[src/rtl/multicycle_controller_pkg.sv]
// Shared types and encodings for the multicycle RV32I control unit.
// State encodings are exported on state_dbg and must stay stable.
package mc_ctrl_pkg;

    typedef enum logic [3:0] {
        S_FETCH    = 4'd0,
        S_DECODE   = 4'd1,
        S_MEMADR   = 4'd2,
        S_MEMREAD  = 4'd3,
        S_MEMWB    = 4'd4,
        S_MEMWRITE = 4'd5,
        S_EXECR    = 4'd6,
        S_EXECI    = 4'd7,
        S_ALUWB    = 4'd8,
        S_BEQ      = 4'd9,
        S_JAL      = 4'd10
    } state_e;

    typedef enum logic [1:0] {
        ALUOP_ADD = 2'b00,
        ALUOP_SUB = 2'b01,
        ALUOP_R   = 2'b10
    } aluop_e;

    localparam logic [6:0] OP_LW   = 7'b0000011;
    localparam logic [6:0] OP_SW   = 7'b0100011;
    localparam logic [6:0] OP_R    = 7'b0110011;
    localparam logic [6:0] OP_IALU = 7'b0010011;
    localparam logic [6:0] OP_BEQ  = 7'b1100011;
    localparam logic [6:0] OP_JAL  = 7'b1101111;

    localparam logic [2:0] ALU_ADD = 3'b000;
    localparam logic [2:0] ALU_SUB = 3'b001;
    localparam logic [2:0] ALU_AND = 3'b010;
    localparam logic [2:0] ALU_OR  = 3'b011;
    localparam logic [2:0] ALU_SLT = 3'b101;

    localparam logic [1:0] RES_ALUOUT    = 2'b00;
    localparam logic [1:0] RES_DATA      = 2'b01;
    localparam logic [1:0] RES_ALURESULT = 2'b10;

    localparam logic [1:0] SRCA_PC    = 2'b00;
    localparam logic [1:0] SRCA_OLDPC = 2'b01;
    localparam logic [1:0] SRCA_A     = 2'b10;

    localparam logic [1:0] SRCB_B    = 2'b00;
    localparam logic [1:0] SRCB_IMM  = 2'b01;
    localparam logic [1:0] SRCB_FOUR = 2'b10;

    localparam logic [1:0] IMM_I = 2'b00;
    localparam logic [1:0] IMM_S = 2'b01;
    localparam logic [1:0] IMM_B = 2'b10;
    localparam logic [1:0] IMM_J = 2'b11;

endpackage

[src/rtl/multicycle_controller_if.sv]
// Control bundle between the multicycle controller (master) and datapath (slave).
interface multicycle_controller_if;
    logic [6:0] op;
    logic [2:0] funct3;
    logic       funct7b5;
    logic       ZERO;
    logic       mem_ready;
    logic       PCWrite;
    logic       AdrSrc;
    logic       MemWrite;
    logic       IRWrite;
    logic       RegWrite;
    logic [1:0] ResultSrc;
    logic [1:0] ALUSrcA;
    logic [1:0] ALUSrcB;
    logic [2:0] ALUControl;
    logic [1:0] immSrc;
    logic       illegal_instr;
    logic [3:0] state_dbg;

    modport master (
        input  op, funct3, funct7b5, ZERO, mem_ready,
        output PCWrite, AdrSrc, MemWrite, IRWrite, RegWrite, ResultSrc,
               ALUSrcA, ALUSrcB, ALUControl, immSrc, illegal_instr, state_dbg
    );

    modport slave (
        output op, funct3, funct7b5, ZERO, mem_ready,
        input  PCWrite, AdrSrc, MemWrite, IRWrite, RegWrite, ResultSrc,
               ALUSrcA, ALUSrcB, ALUControl, immSrc, illegal_instr, state_dbg
    );
endinterface

[src/rtl/multicycle_controller_alu_decoder.sv]
// Maps ALUOp plus instruction function fields to the ALU operation code.
module alu_decoder
    import mc_ctrl_pkg::*;
(
    input  aluop_e     alu_op,
    input  logic [2:0] funct3,
    input  logic       op5,
    input  logic       funct7b5,
    output logic [2:0] alu_control
);

    always_comb begin
        alu_control = ALU_ADD;
        case (alu_op)
            ALUOP_ADD: alu_control = ALU_ADD;
            ALUOP_SUB: alu_control = ALU_SUB;
            ALUOP_R: begin
                case (funct3)
                    // Only R-type distinguishes sub; I-ALU with bit 30 set is still addi.
                    3'b000:  alu_control = (op5 & funct7b5) ? ALU_SUB : ALU_ADD;
                    3'b010:  alu_control = ALU_SLT;
                    3'b110:  alu_control = ALU_OR;
                    3'b111:  alu_control = ALU_AND;
                    default: alu_control = ALU_ADD;
                endcase
            end
            default: alu_control = ALU_ADD;
        endcase
    end

endmodule

[src/rtl/multicycle_controller.sv]
// Moore FSM sequencing the shared multicycle RV32I datapath, plus immediate-format decode.
module multicycle_controller
    import mc_ctrl_pkg::*;
(
    input  logic                      CLK,
    input  logic                      reset,
    multicycle_controller_if.master   bus
);

    state_e     state_q, state_d;
    aluop_e     alu_op;
    logic       pc_update;
    logic       branch;
    logic [2:0] alu_control;

    always_ff @(posedge CLK) begin
        if (reset) state_q <= S_FETCH;
        else       state_q <= state_d;
    end

    always_comb begin
        state_d = state_q;
        case (state_q)
            S_FETCH:  state_d = bus.mem_ready ? S_DECODE : S_FETCH;
            S_DECODE: begin
                case (bus.op)
                    OP_LW, OP_SW: state_d = S_MEMADR;
                    OP_R:         state_d = S_EXECR;
                    OP_IALU:      state_d = S_EXECI;
                    OP_BEQ:       state_d = S_BEQ;
                    OP_JAL:       state_d = S_JAL;
                    default:      state_d = S_FETCH;
                endcase
            end
            S_MEMADR:   state_d = (bus.op == OP_SW) ? S_MEMWRITE : S_MEMREAD;
            S_MEMREAD:  state_d = bus.mem_ready ? S_MEMWB : S_MEMREAD;
            S_MEMWB:    state_d = S_FETCH;
            S_MEMWRITE: state_d = bus.mem_ready ? S_FETCH : S_MEMWRITE;
            S_EXECR:    state_d = S_ALUWB;
            S_EXECI:    state_d = S_ALUWB;
            S_ALUWB:    state_d = S_FETCH;
            S_BEQ:      state_d = S_FETCH;
            S_JAL:      state_d = S_ALUWB;
            default:    state_d = S_FETCH;
        endcase
    end

    always_comb begin
        pc_update         = 1'b0;
        branch            = 1'b0;
        alu_op            = ALUOP_ADD;
        bus.AdrSrc        = 1'b0;
        bus.MemWrite      = 1'b0;
        bus.IRWrite       = 1'b0;
        bus.RegWrite      = 1'b0;
        bus.ResultSrc     = RES_ALUOUT;
        bus.ALUSrcA       = SRCA_PC;
        bus.ALUSrcB       = SRCB_B;
        bus.illegal_instr = 1'b0;
        case (state_q)
            S_FETCH: begin
                bus.ALUSrcB   = SRCB_FOUR;
                bus.ResultSrc = RES_ALURESULT;
                bus.IRWrite   = bus.mem_ready;
                pc_update     = bus.mem_ready;
            end
            S_DECODE: begin
                bus.ALUSrcA = SRCA_OLDPC;
                bus.ALUSrcB = SRCB_IMM;
                case (bus.op)
                    OP_LW, OP_SW, OP_R, OP_IALU, OP_BEQ, OP_JAL: bus.illegal_instr = 1'b0;
                    default:                                      bus.illegal_instr = 1'b1;
                endcase
            end
            S_MEMADR: begin
                bus.ALUSrcA = SRCA_A;
                bus.ALUSrcB = SRCB_IMM;
            end
            S_MEMREAD:  bus.AdrSrc = 1'b1;
            S_MEMWB: begin
                bus.ResultSrc = RES_DATA;
                bus.RegWrite  = 1'b1;
            end
            S_MEMWRITE: begin
                bus.AdrSrc   = 1'b1;
                bus.MemWrite = 1'b1;
            end
            S_EXECR: begin
                bus.ALUSrcA = SRCA_A;
                alu_op      = ALUOP_R;
            end
            S_EXECI: begin
                bus.ALUSrcA = SRCA_A;
                bus.ALUSrcB = SRCB_IMM;
                alu_op      = ALUOP_R;
            end
            S_ALUWB:    bus.RegWrite = 1'b1;
            S_BEQ: begin
                bus.ALUSrcA = SRCA_A;
                alu_op      = ALUOP_SUB;
                branch      = 1'b1;
            end
            S_JAL: begin
                bus.ALUSrcA = SRCA_OLDPC;
                bus.ALUSrcB = SRCB_FOUR;
                pc_update   = 1'b1;
            end
            default: ;
        endcase
        bus.PCWrite = pc_update | (branch & bus.ZERO);
        // Reset masks every state-changing strobe, even when it lands mid-instruction.
        if (reset) begin
            bus.PCWrite       = 1'b0;
            bus.IRWrite       = 1'b0;
            bus.MemWrite      = 1'b0;
            bus.RegWrite      = 1'b0;
            bus.illegal_instr = 1'b0;
        end
    end

    always_comb begin
        case (bus.op)
            OP_LW, OP_IALU: bus.immSrc = IMM_I;
            OP_SW:          bus.immSrc = IMM_S;
            OP_BEQ:         bus.immSrc = IMM_B;
            OP_JAL:         bus.immSrc = IMM_J;
            default:        bus.immSrc = IMM_I;
        endcase
    end

    alu_decoder u_alu_decoder (
        .alu_op      (alu_op),
        .funct3      (bus.funct3),
        .op5         (bus.op[5]),
        .funct7b5    (bus.funct7b5),
        .alu_control (alu_control)
    );

    assign bus.ALUControl = alu_control;
    assign bus.state_dbg  = state_q;

endmodule
[src/flat_wrapper.sv]
// flat-port wrapper written by rule: the top's interface ports become plain ports
module multicycle_controller_flat import mc_ctrl_pkg::*;
  (CLK, reset, bus_op, bus_funct3, bus_funct7b5, bus_ZERO, bus_mem_ready, bus_PCWrite, bus_AdrSrc, bus_MemWrite, bus_IRWrite, bus_RegWrite, bus_ResultSrc, bus_ALUSrcA, bus_ALUSrcB, bus_ALUControl, bus_immSrc, bus_illegal_instr, bus_state_dbg);
  multicycle_controller_if bus_i ();
  input  logic CLK;
  input  logic reset;
  input wire logic [$bits(bus_i.op)-1:0] bus_op;
  input wire logic [$bits(bus_i.funct3)-1:0] bus_funct3;
  input wire logic [$bits(bus_i.funct7b5)-1:0] bus_funct7b5;
  input wire logic [$bits(bus_i.ZERO)-1:0] bus_ZERO;
  input wire logic [$bits(bus_i.mem_ready)-1:0] bus_mem_ready;
  output wire logic [$bits(bus_i.PCWrite)-1:0] bus_PCWrite;
  output wire logic [$bits(bus_i.AdrSrc)-1:0] bus_AdrSrc;
  output wire logic [$bits(bus_i.MemWrite)-1:0] bus_MemWrite;
  output wire logic [$bits(bus_i.IRWrite)-1:0] bus_IRWrite;
  output wire logic [$bits(bus_i.RegWrite)-1:0] bus_RegWrite;
  output wire logic [$bits(bus_i.ResultSrc)-1:0] bus_ResultSrc;
  output wire logic [$bits(bus_i.ALUSrcA)-1:0] bus_ALUSrcA;
  output wire logic [$bits(bus_i.ALUSrcB)-1:0] bus_ALUSrcB;
  output wire logic [$bits(bus_i.ALUControl)-1:0] bus_ALUControl;
  output wire logic [$bits(bus_i.immSrc)-1:0] bus_immSrc;
  output wire logic [$bits(bus_i.illegal_instr)-1:0] bus_illegal_instr;
  output wire logic [$bits(bus_i.state_dbg)-1:0] bus_state_dbg;
  assign bus_i.op = bus_op;
  assign bus_i.funct3 = bus_funct3;
  assign bus_i.funct7b5 = bus_funct7b5;
  assign bus_i.ZERO = bus_ZERO;
  assign bus_i.mem_ready = bus_mem_ready;
  assign bus_PCWrite = bus_i.PCWrite;
  assign bus_AdrSrc = bus_i.AdrSrc;
  assign bus_MemWrite = bus_i.MemWrite;
  assign bus_IRWrite = bus_i.IRWrite;
  assign bus_RegWrite = bus_i.RegWrite;
  assign bus_ResultSrc = bus_i.ResultSrc;
  assign bus_ALUSrcA = bus_i.ALUSrcA;
  assign bus_ALUSrcB = bus_i.ALUSrcB;
  assign bus_ALUControl = bus_i.ALUControl;
  assign bus_immSrc = bus_i.immSrc;
  assign bus_illegal_instr = bus_i.illegal_instr;
  assign bus_state_dbg = bus_i.state_dbg;
  multicycle_controller u_core (.CLK(CLK), .reset(reset), .bus(bus_i));
endmodule
[config.mk]
export PLATFORM = asap7
export DESIGN_NAME = multicycle_controller_flat
export DESIGN_NICKNAME = d
export VERILOG_FILES = /design/src/rtl/multicycle_controller_pkg.sv /design/src/rtl/multicycle_controller_if.sv /design/src/rtl/multicycle_controller_alu_decoder.sv /design/src/rtl/multicycle_controller.sv /design/src/flat_wrapper.sv
export SDC_FILE = /design/constraint.sdc
export NUM_CORES = 1
export LEC_CHECK = 0
export BUFFER_PORTS_ARGS = -buffer_cell BUFx3_ASAP7_75t_R
export CAP_MARGIN = 10
export CORE_ASPECT_RATIO = 0.6
export CORE_MARGIN = 1
export CORE_UTILIZATION = 30
export CORNER = BC
export DETAILED_ROUTE_END_ITERATION = 12
export SYNTH_ARGS = -nofsm -noshare
export SYNTH_HDL_FRONTEND = slang
export SYNTH_SLANG_ARGS = --single-unit
[constraint.sdc]
# times in ps, capacitances in fF
create_clock -name CLK -period 220 [get_ports CLK]
set_clock_uncertainty 20 [all_clocks]
set_input_delay 0 -clock CLK [delete_from_list [all_inputs] [get_ports CLK]]
set_output_delay 0 -clock CLK [all_outputs]
set_load 1 [all_outputs]
==> results of run 1 <==
-- where the power goes --
part	total (µW)	internal, µW	switching [µW]
sequential	30.3	28.3	2.01
combinational	45.3	25.7	19.6
clock	28.8	17.9	10.9
-- logic make-up (layout without fill, tap and decap cells) --
group	Yosys count	count (layout)	share of synthesized area
flops	4	4	0.1114
compound gates	24	24	0.2340
xor+xnor	4	4	0.06128
simple gates	48	48	0.4735
buf+inv	20	64	0.1198
-- metal layers --
metal  vias to the layer above  routed length (µm)  track usage
M1                         445                   -            -
M2                         566                 124       0.1372
M3                          79                 117       0.1012
M4                          21                  33      0.02595
M5                           0                  18      0.02962
M6                           0                   0            0
M7                           -                   0            0
-- worst max-delay path, delay by kind of cell, from the launching register on --
family,cells,cell delay [ps]
buf+inv,3,44
compound gates,1,13
flops,1,63
simple gates,2,42
-- final timing paths --
| kind | from | end | slack (ps) | cells after the start |
|---|---|---|---|---|
| setup / recovery | u_core.bus.state_dbg[0] | bus_ALUControl[0] | 9 | 6 |
| setup reg to reg | u_core.bus.state_dbg[0] | u_core.bus.state_dbg[3] | 24 | 5 |
| hold reg to reg | u_core.bus.state_dbg[1] | u_core.bus.state_dbg[0] | 68 | 3 |
| hold / removal | reset | u_core.bus.state_dbg[0] | 1 | 5 |
-- repair_timing --
item,4_1_cts,5_1_grt
setup endpoints to repair,0,0
hold endpoints to repair,4,0
hold buffers,7,0
-- cell type report --
type / count / area [µm²]
inverter: 14 / 0.6998
sequential: 4 / 1.166
clock buffer: 3 / 0.2187
fill: 179 / 17.58
multi-input combinational: 76 / 8.048
tap: 32 / 0.9331
timing repair buffer: 47 / 4.010
-- per-stage QoR --
stage            util  instances  hold slack (ps)  total power [µW]
2_1_floorplan       -        100           -10.82             54.61
3_3_place_gp   0.4393        166            5.075             73.92
3_5_place_dp   0.4393        166            5.210             74.14
4_1_cts        0.4616        176           0.4071             104.8
5_1_grt        0.4616        176            1.161             107.9
6_report       0.4616        176            1.084             104.5
-- cells in the final DEF, fill, tap and decap left out, drive strengths merged --
cell / synthesis / layout
AO21: 9 / 9
AND2: 8 / 8
NOR3: 2 / 2
NOR2: 3 / 3
OA21: 11 / 11
XNOR2: 2 / 2
AOI211: 1 / 1
BUF: 6 / 50
AND4: 8 / 8
INV: 14 / 14
NAND2: 5 / 5
OR2: 1 / 1
OR4: 3 / 3
DFFHQN: 4 / 4
XOR2: 2 / 2
AND3: 13 / 13
AOI21: 1 / 1
OA211: 2 / 2
AND5: 2 / 2
OR5: 2 / 2
OR3: 1 / 1
==> out/metrics.yaml, run 1 <==
hp-class: "primary input to register"
fin_crit_sh: 0.9590
placed_cell_area_um2: 14.35
cts.sinks: 4
dp_hpwl_um: 240.2
crit_required_ps: 200
clkTransAtPathRegs_ps: 7
leakage_uw: 0.01113
ant_nets: 0
min_period_ps: 211.0
finalMaxSlewViolations: 0
vias_per_cell: 6.313
post-cts-setup-buffers: 0
start_util: 0.3205
clk_latency_ps: 25
syn_area_um2: 10.47
hold_viol: 0
ctsLongestPathBuffers: 2
finalWorstSetupSlack_ps: 9.026
ys_ff_latch: 4
power.density_nw_per_um2: 6929
ir_drop_uv: 1378
crit_slowest_cell: "DFFHQNx1"
grt_first_pass_wirelength_um: 464
grt_pass1_vias: 1025
setup_viol: 0
crit_path_start_kind: "register"
yosysWarningCount: 1
io_buffer_count: 35
synth_seq_area_share: 0.1114
grt-ovfl-total: 0
synthTopCellsByCount: "AND3x1, OA21x2, INVx1, AND2x2, AO21x1"
critical_path_class: "register to primary output"
cpMostUsedCell: "BUFx3"
ios: 36
die-area_um2: 63.30
drt_iter0_drc: 16
drv_cap: 0
drive_above_1_share: 0.6042
fin_tns_setup_ps: 0
worst_slew_pin_slew_ps: 76.91
die_w_um: 9.626
synth_area_leader_cell: "DFFHQNx1"
yosys.area.top_type_share: 0.1114
htreeDepth: 1
largest_reg_flops: 4
cp_max_fo: 9
drc: 0
outcome: "finished clean"
fmax_mhz: 4740
track_usage: 0.05942
design_area_um2: 15.08
die_y_um: 6.576
synth_area_leaders: "DFFHQNx1, OA21x2, AND3x1, AND2x2, AO21x1"
crit_chain: "INVx4, BUFx3, AND2x2, AND3x1, AO21x1, BUFx3"
wl_per_cell_um: 1.670
cp-end-kind: "primary output"
cts_resized: 0
max_stage_delay_ps: 63
synth_nets: 115
drt_wl_total_um: 294
grt_max_degree: 12
num_vias: 1111
fin_nets: 161
async_flop_share: 0
slew_headroom: 0.7597
antenna_cells: 0
drtPass1Iterations: 3
place_congestion: 0.5289
synth.most_common_cell: "AND3x1"
rows: 16
tritoncts: "done"
rsz0062_at_grt: "no"
area_growth_pct: 44.02
synthDistinctLibCells: 31
core-area_um2: 32.66
dpl_worst_slack_ps: 34.68
syn-instance-count: 100
worstPathArrival_ps: 191
cts_buffers: 3
synth_area_per_cell_um2: 0.1047
ys.flop_type: "DFFHQNx1"
root_buffer: "BUFx2"
(Power assumes the default switching activity.)
==> inputs of run 2 (changes only) <==
CORE_ASPECT_RATIO = default   (was 0.6)
CORE_UTILIZATION = 48   (was 30)
PLACE_DENSITY = 0.8   (was default)
==> out/metrics.yaml, run 2 (synthesized netlist as in run 1, its figures left out) <==
outcome: "finished clean"
path_buf_inv: 3
ir_drop_uv: 3257
crit_path_start_kind: "register"
critical-path-top-delay-family: "flip-flops"
cts_resized: 0
grt_max_degree: 16
rows: 17
clkTransAtPathRegs_ps: 8
cp-end-kind: "primary output"
min_period_ps: 205.4
ios: 36
place_congestion: 0.5059
hold_viol: 0
grt-ovfl-total: 0
whs_ps: 1.600
ant_nets: 0
cts.sinks: 4
fin_crit_sh: 0.9334
fin_tns_setup_ps: 0
max_stage_delay_ps: 61
hp-class: "primary input to register"
track_usage: 0.07806
start_util: 0.4911
grt_first_pass_wirelength_um: 451
num_vias: 1135
grt_pass1_vias: 1101
layout_commonest_cell: "BUFx3"
wl_per_cell_um: 1.459
htreeDepth: 1
root_buffer: "BUFx2"
cp_num_cells: 6
crit_chain: "INVx4, BUFx3, AND2x2, AND3x1, AO21x1, BUFx3"
die_y_um: 6.670
worst_slew_pin_slew_ps: 70.16
drc: 0
setup_viol: 0
crit_required_ps: 200
crit_slowest_cell: "DFFHQNx1"
design_area_um2: 15.35
drv_cap: 0
rr_startpoint: "u_core.bus.state_dbg[0]"
placed_cell_area_um2: 14.41
p_int_uw: 72.41
io_buffer_count: 35
power.density_nw_per_um2: 6857
power_switching_uw: 32.85
switching_share: 0.3120
worstPathArrival_ps: 185
finalWorstSetupSlack_ps: 14.65
drt_iter0_drc: 24
critical_path_class: "register to primary output"
min_from: "bus_mem_ready"
leakage_uw: 0.01132
vias_per_cell: 6.271
seqPwrFrac: 0.286
cts_buffers: 3
drtPass1Iterations: 2
finalMaxSlewViolations: 0
antenna_cells: 0
fmax_mhz: 4870
pwr-share-comb: 0.435
final_cell_mix: "BUFx3, BUFx2, AND3x1, OA21x2, INVx1"
tritoncts: "done"
dpl_worst_slack_ps: 35.61
drt_wl_total_um: 264
clk_latency_ps: 26
ctsLongestPathBuffers: 2
cp-startpoint: "u_core.bus.state_dbg[0]"
drive_above_1_share: 0.6122
holdPathStages: 5
reg2reg_depth: 6
power_frac_clock: 0.280
rsz0062_at_grt: "no"
dp_hpwl_um: 214.4
fin_nets: 164
die-area_um2: 44.49
die_w_um: 6.670
cp_max_fo: 9
largest_reg_flops: 4
slew_headroom: 0.7808
cpMostUsedCell: "BUFx3"
core-area_um2: 21.32
area_growth_pct: 46.66
## run 2: changes by cell type in the layout (fill, tap and decap cells not counted), sizes merged
| cell | delta |
|---|---|
| BUF | +3 |
## run 2: layout make-up
| cell class | count | area [µm²] |
|---|---|---|
| clock buffer | 3 | 0.2187 |
| fill | 136 | 5.963 |
| inverter | 14 | 0.6998 |
| multi-input combinational | 76 | 8.048 |
| sequential | 4 | 1.166 |
| tap | 34 | 0.9914 |
| timing repair buffer | 50 | 4.228 |
## run 2: timing repair
item / 4_1_cts / 5_1_grt
endpoints found under the hold margin: 4 / 0
setup buffers: 0 / 0
hold buffers: 10 / 0
## run 2: worst register-to-register path: cells and delay by family, from the launching register on
kind,cells,stage delay (ps)
buf+inv,3,38
compound gates,1,14
simple gates,2,61
flops,1,61
## run 2: routing by layer
| layer | wire length [µm] | global-route usage | vias up |
|---|---|---|---|
| M4 | 24 | 0.03207 | 26 |
| M2 | 91 | 0.1524 | 593 |
| M5 | 17 | 0.03781 | 0 |
| M1 | - | - | 451 |
| M3 | 131 | 0.1599 | 65 |
| M7 | 0 | 0 | - |
| M6 | 0 | 0 | 0 |
## run 2: worst paths after layout
path	endpoint	slack (ps)
worst max register to register	u_core.bus.state_dbg[3]	17
worst min register to register	u_core.bus.state_dbg[1]	57
worst min-delay path	u_core.bus.state_dbg[1]	2
worst max-delay path	bus_ALUSrcA[1]	15
## run 2: power by group through the flow
stage               Combinational [µW]  Sequential (µW)  Clock [µW]
floorplan                         25.1             29.5           0
global placement                  42.8             30.6           0
detailed placement                43.1             30.6           0
CTS                               45.8             30.1        29.6
global route                      47.6             30.2        31.0
finish                            45.7             30.1        29.5
## run 2: stage by stage
stage	cells	power, µW	util
finish	181	105.3	0.7202
global route	181	108.8	0.7202
CTS	181	105.4	0.7202
detailed placement	168	73.72	0.6758
global placement	168	73.36	0.6758
floorplan	100	54.61	-
==> inputs of run 3 (changes only) <==
REMOVE_ABC_BUFFERS = 1   (was default)
==> out/metrics.yaml, run 3 (synthesized netlist as in run 1, its figures left out) <==
io_buffer_count: 35
ctsLongestPathBuffers: 2
num_vias: 1113
grt_first_pass_wirelength_um: 467
drt_iter0_drc: 10
crit_slowest_cell: "DFFHQNx1"
rows: 17
final_cell_mix: "BUFx3, AND3x1, OA21x2, INVx1, BUFx2"
drtPass1Iterations: 3
crit_required_ps: 200
grt_max_degree: 11
post-route-util: 0.7100
rsz0062_at_grt: "no"
route.m4.wl_um: 33
worst_slew_pin_slew_ps: 73.54
cpMostUsedCell: "BUFx3"
antenna_cells: 0
drt_wl_total_um: 269
crit_chain: "BUFx3, AND2x2, AND3x1, AO21x1, BUFx3"
root_buffer: "BUFx2"
die_y_um: 6.670
slew_headroom: 0.7702
vias_per_cell: 6.253
worstPathArrival_ps: 184
htreeDepth: 1
finalMaxSlewViolations: 0
track_usage: 0.08158
drive_above_1_share: 0.6042
place_inst: 168
place_congestion: 0.5479
wl_m2_um: 88
layout_commonest_cell: "BUFx3"
fin_crit_sh: 0.9255
start_util: 0.4911
power.density_nw_per_um2: 6902
fin_tns_setup_ps: 0
reg2reg_depth: 4
cts_resized: 0
wl_m3_um: 130
placed_cell_area_um2: 14.41
fmax_mhz: 4912
die_w_um: 6.670
area_growth_pct: 44.57
drv_cap: 0
cts_buffers: 3
cp_max_fo: 10
ir_drop_uv: 3591
hold_viol: 0
fin_nets: 161
clk_latency_ps: 25
largest_reg_flops: 4
drc: 0
cp-end-kind: "primary output"
min_period_ps: 203.6
holdPathStages: 4
dp_hpwl_um: 217
wl_per_cell_um: 1.511
grt-ovfl-total: 0
die-area_um2: 44.49
cts.sinks: 4
setup_viol: 0
core-area_um2: 21.32
ios: 36
tritoncts: "done"
outcome: "finished clean"
crit_path_start_kind: "register"
leakage_uw: 0.01113
max_stage_delay_ps: 66
hp-class: "primary input to register"
critical_path_class: "register to primary output"
design_area_um2: 15.13
instances_no_fill: 178
clkTransAtPathRegs_ps: 7
grt_pass1_vias: 1096
ant_nets: 0
[run 3: final cells by class]
class | count | area [µm²]
timing repair buffer | 47 | 4.010
inverter | 14 | 0.6998
clock buffer | 3 | 0.2187
tap | 34 | 0.9914
sequential | 4 | 1.166
multi-input combinational | 76 | 8.048
fill | 137 | 6.182
[run 3: power breakdown]
| part | leakage, µW | total, µW | internal [µW] | switching [µW] |
|---|---|---|---|---|
| clock | 0.000130 | 28.9 | 17.9 | 11.0 |
| sequential | 0.000655 | 29.9 | 28.3 | 1.61 |
| combinational | 0.0103 | 45.6 | 25.6 | 20.0 |
| total | 0.0111 | 104 | 71.9 | 32.6 |
[run 3: what timing repair did]
item,in CTS,in global routing
hold buffers,7,0
endpoints found under the hold margin,4,0
setup buffers,0,0
[run 3: stage by stage]
step	hold slack, ps	power [µW]	worst slack [ps]
detailed placement	4.802	73.72	37.03
global route	1.380	107.8	11.73
CTS	0.2426	104.3	17.22
global placement	4.864	73.61	38.19
finish	1.157	104.5	16.40
floorplan	-10.82	53.35	27.47
[run 3: routing by layer]
layer,track usage,share of wire,vias up
M1,-,-,445
M2,0.1616,0.33,558
M3,0.1703,0.48,83
M4,0.03887,0.12,27
M5,0.02687,0.067,0
M6,0,0,0
M7,0,0,-
[run 3: critical path: cells and delay by family, from the launching register on]
kind / cells / cell delay (ps)
AOI/OAI and AO/OA: 1 / 13
buffers and inverters: 2 / 39
DFF: 1 / 66
and+or+nand+nor: 2 / 39
[run 3: worst paths after layout]
check,start,end,slack [ps]
setup / recovery,u_core.bus.state_dbg[2],bus_ALUControl[0],16
hold / removal,bus_op[1],u_core.bus.state_dbg[3],1
setup reg to reg,u_core.bus.state_dbg[2],u_core.bus.state_dbg[3],28
hold reg to reg,u_core.bus.state_dbg[3],u_core.bus.state_dbg[0],63
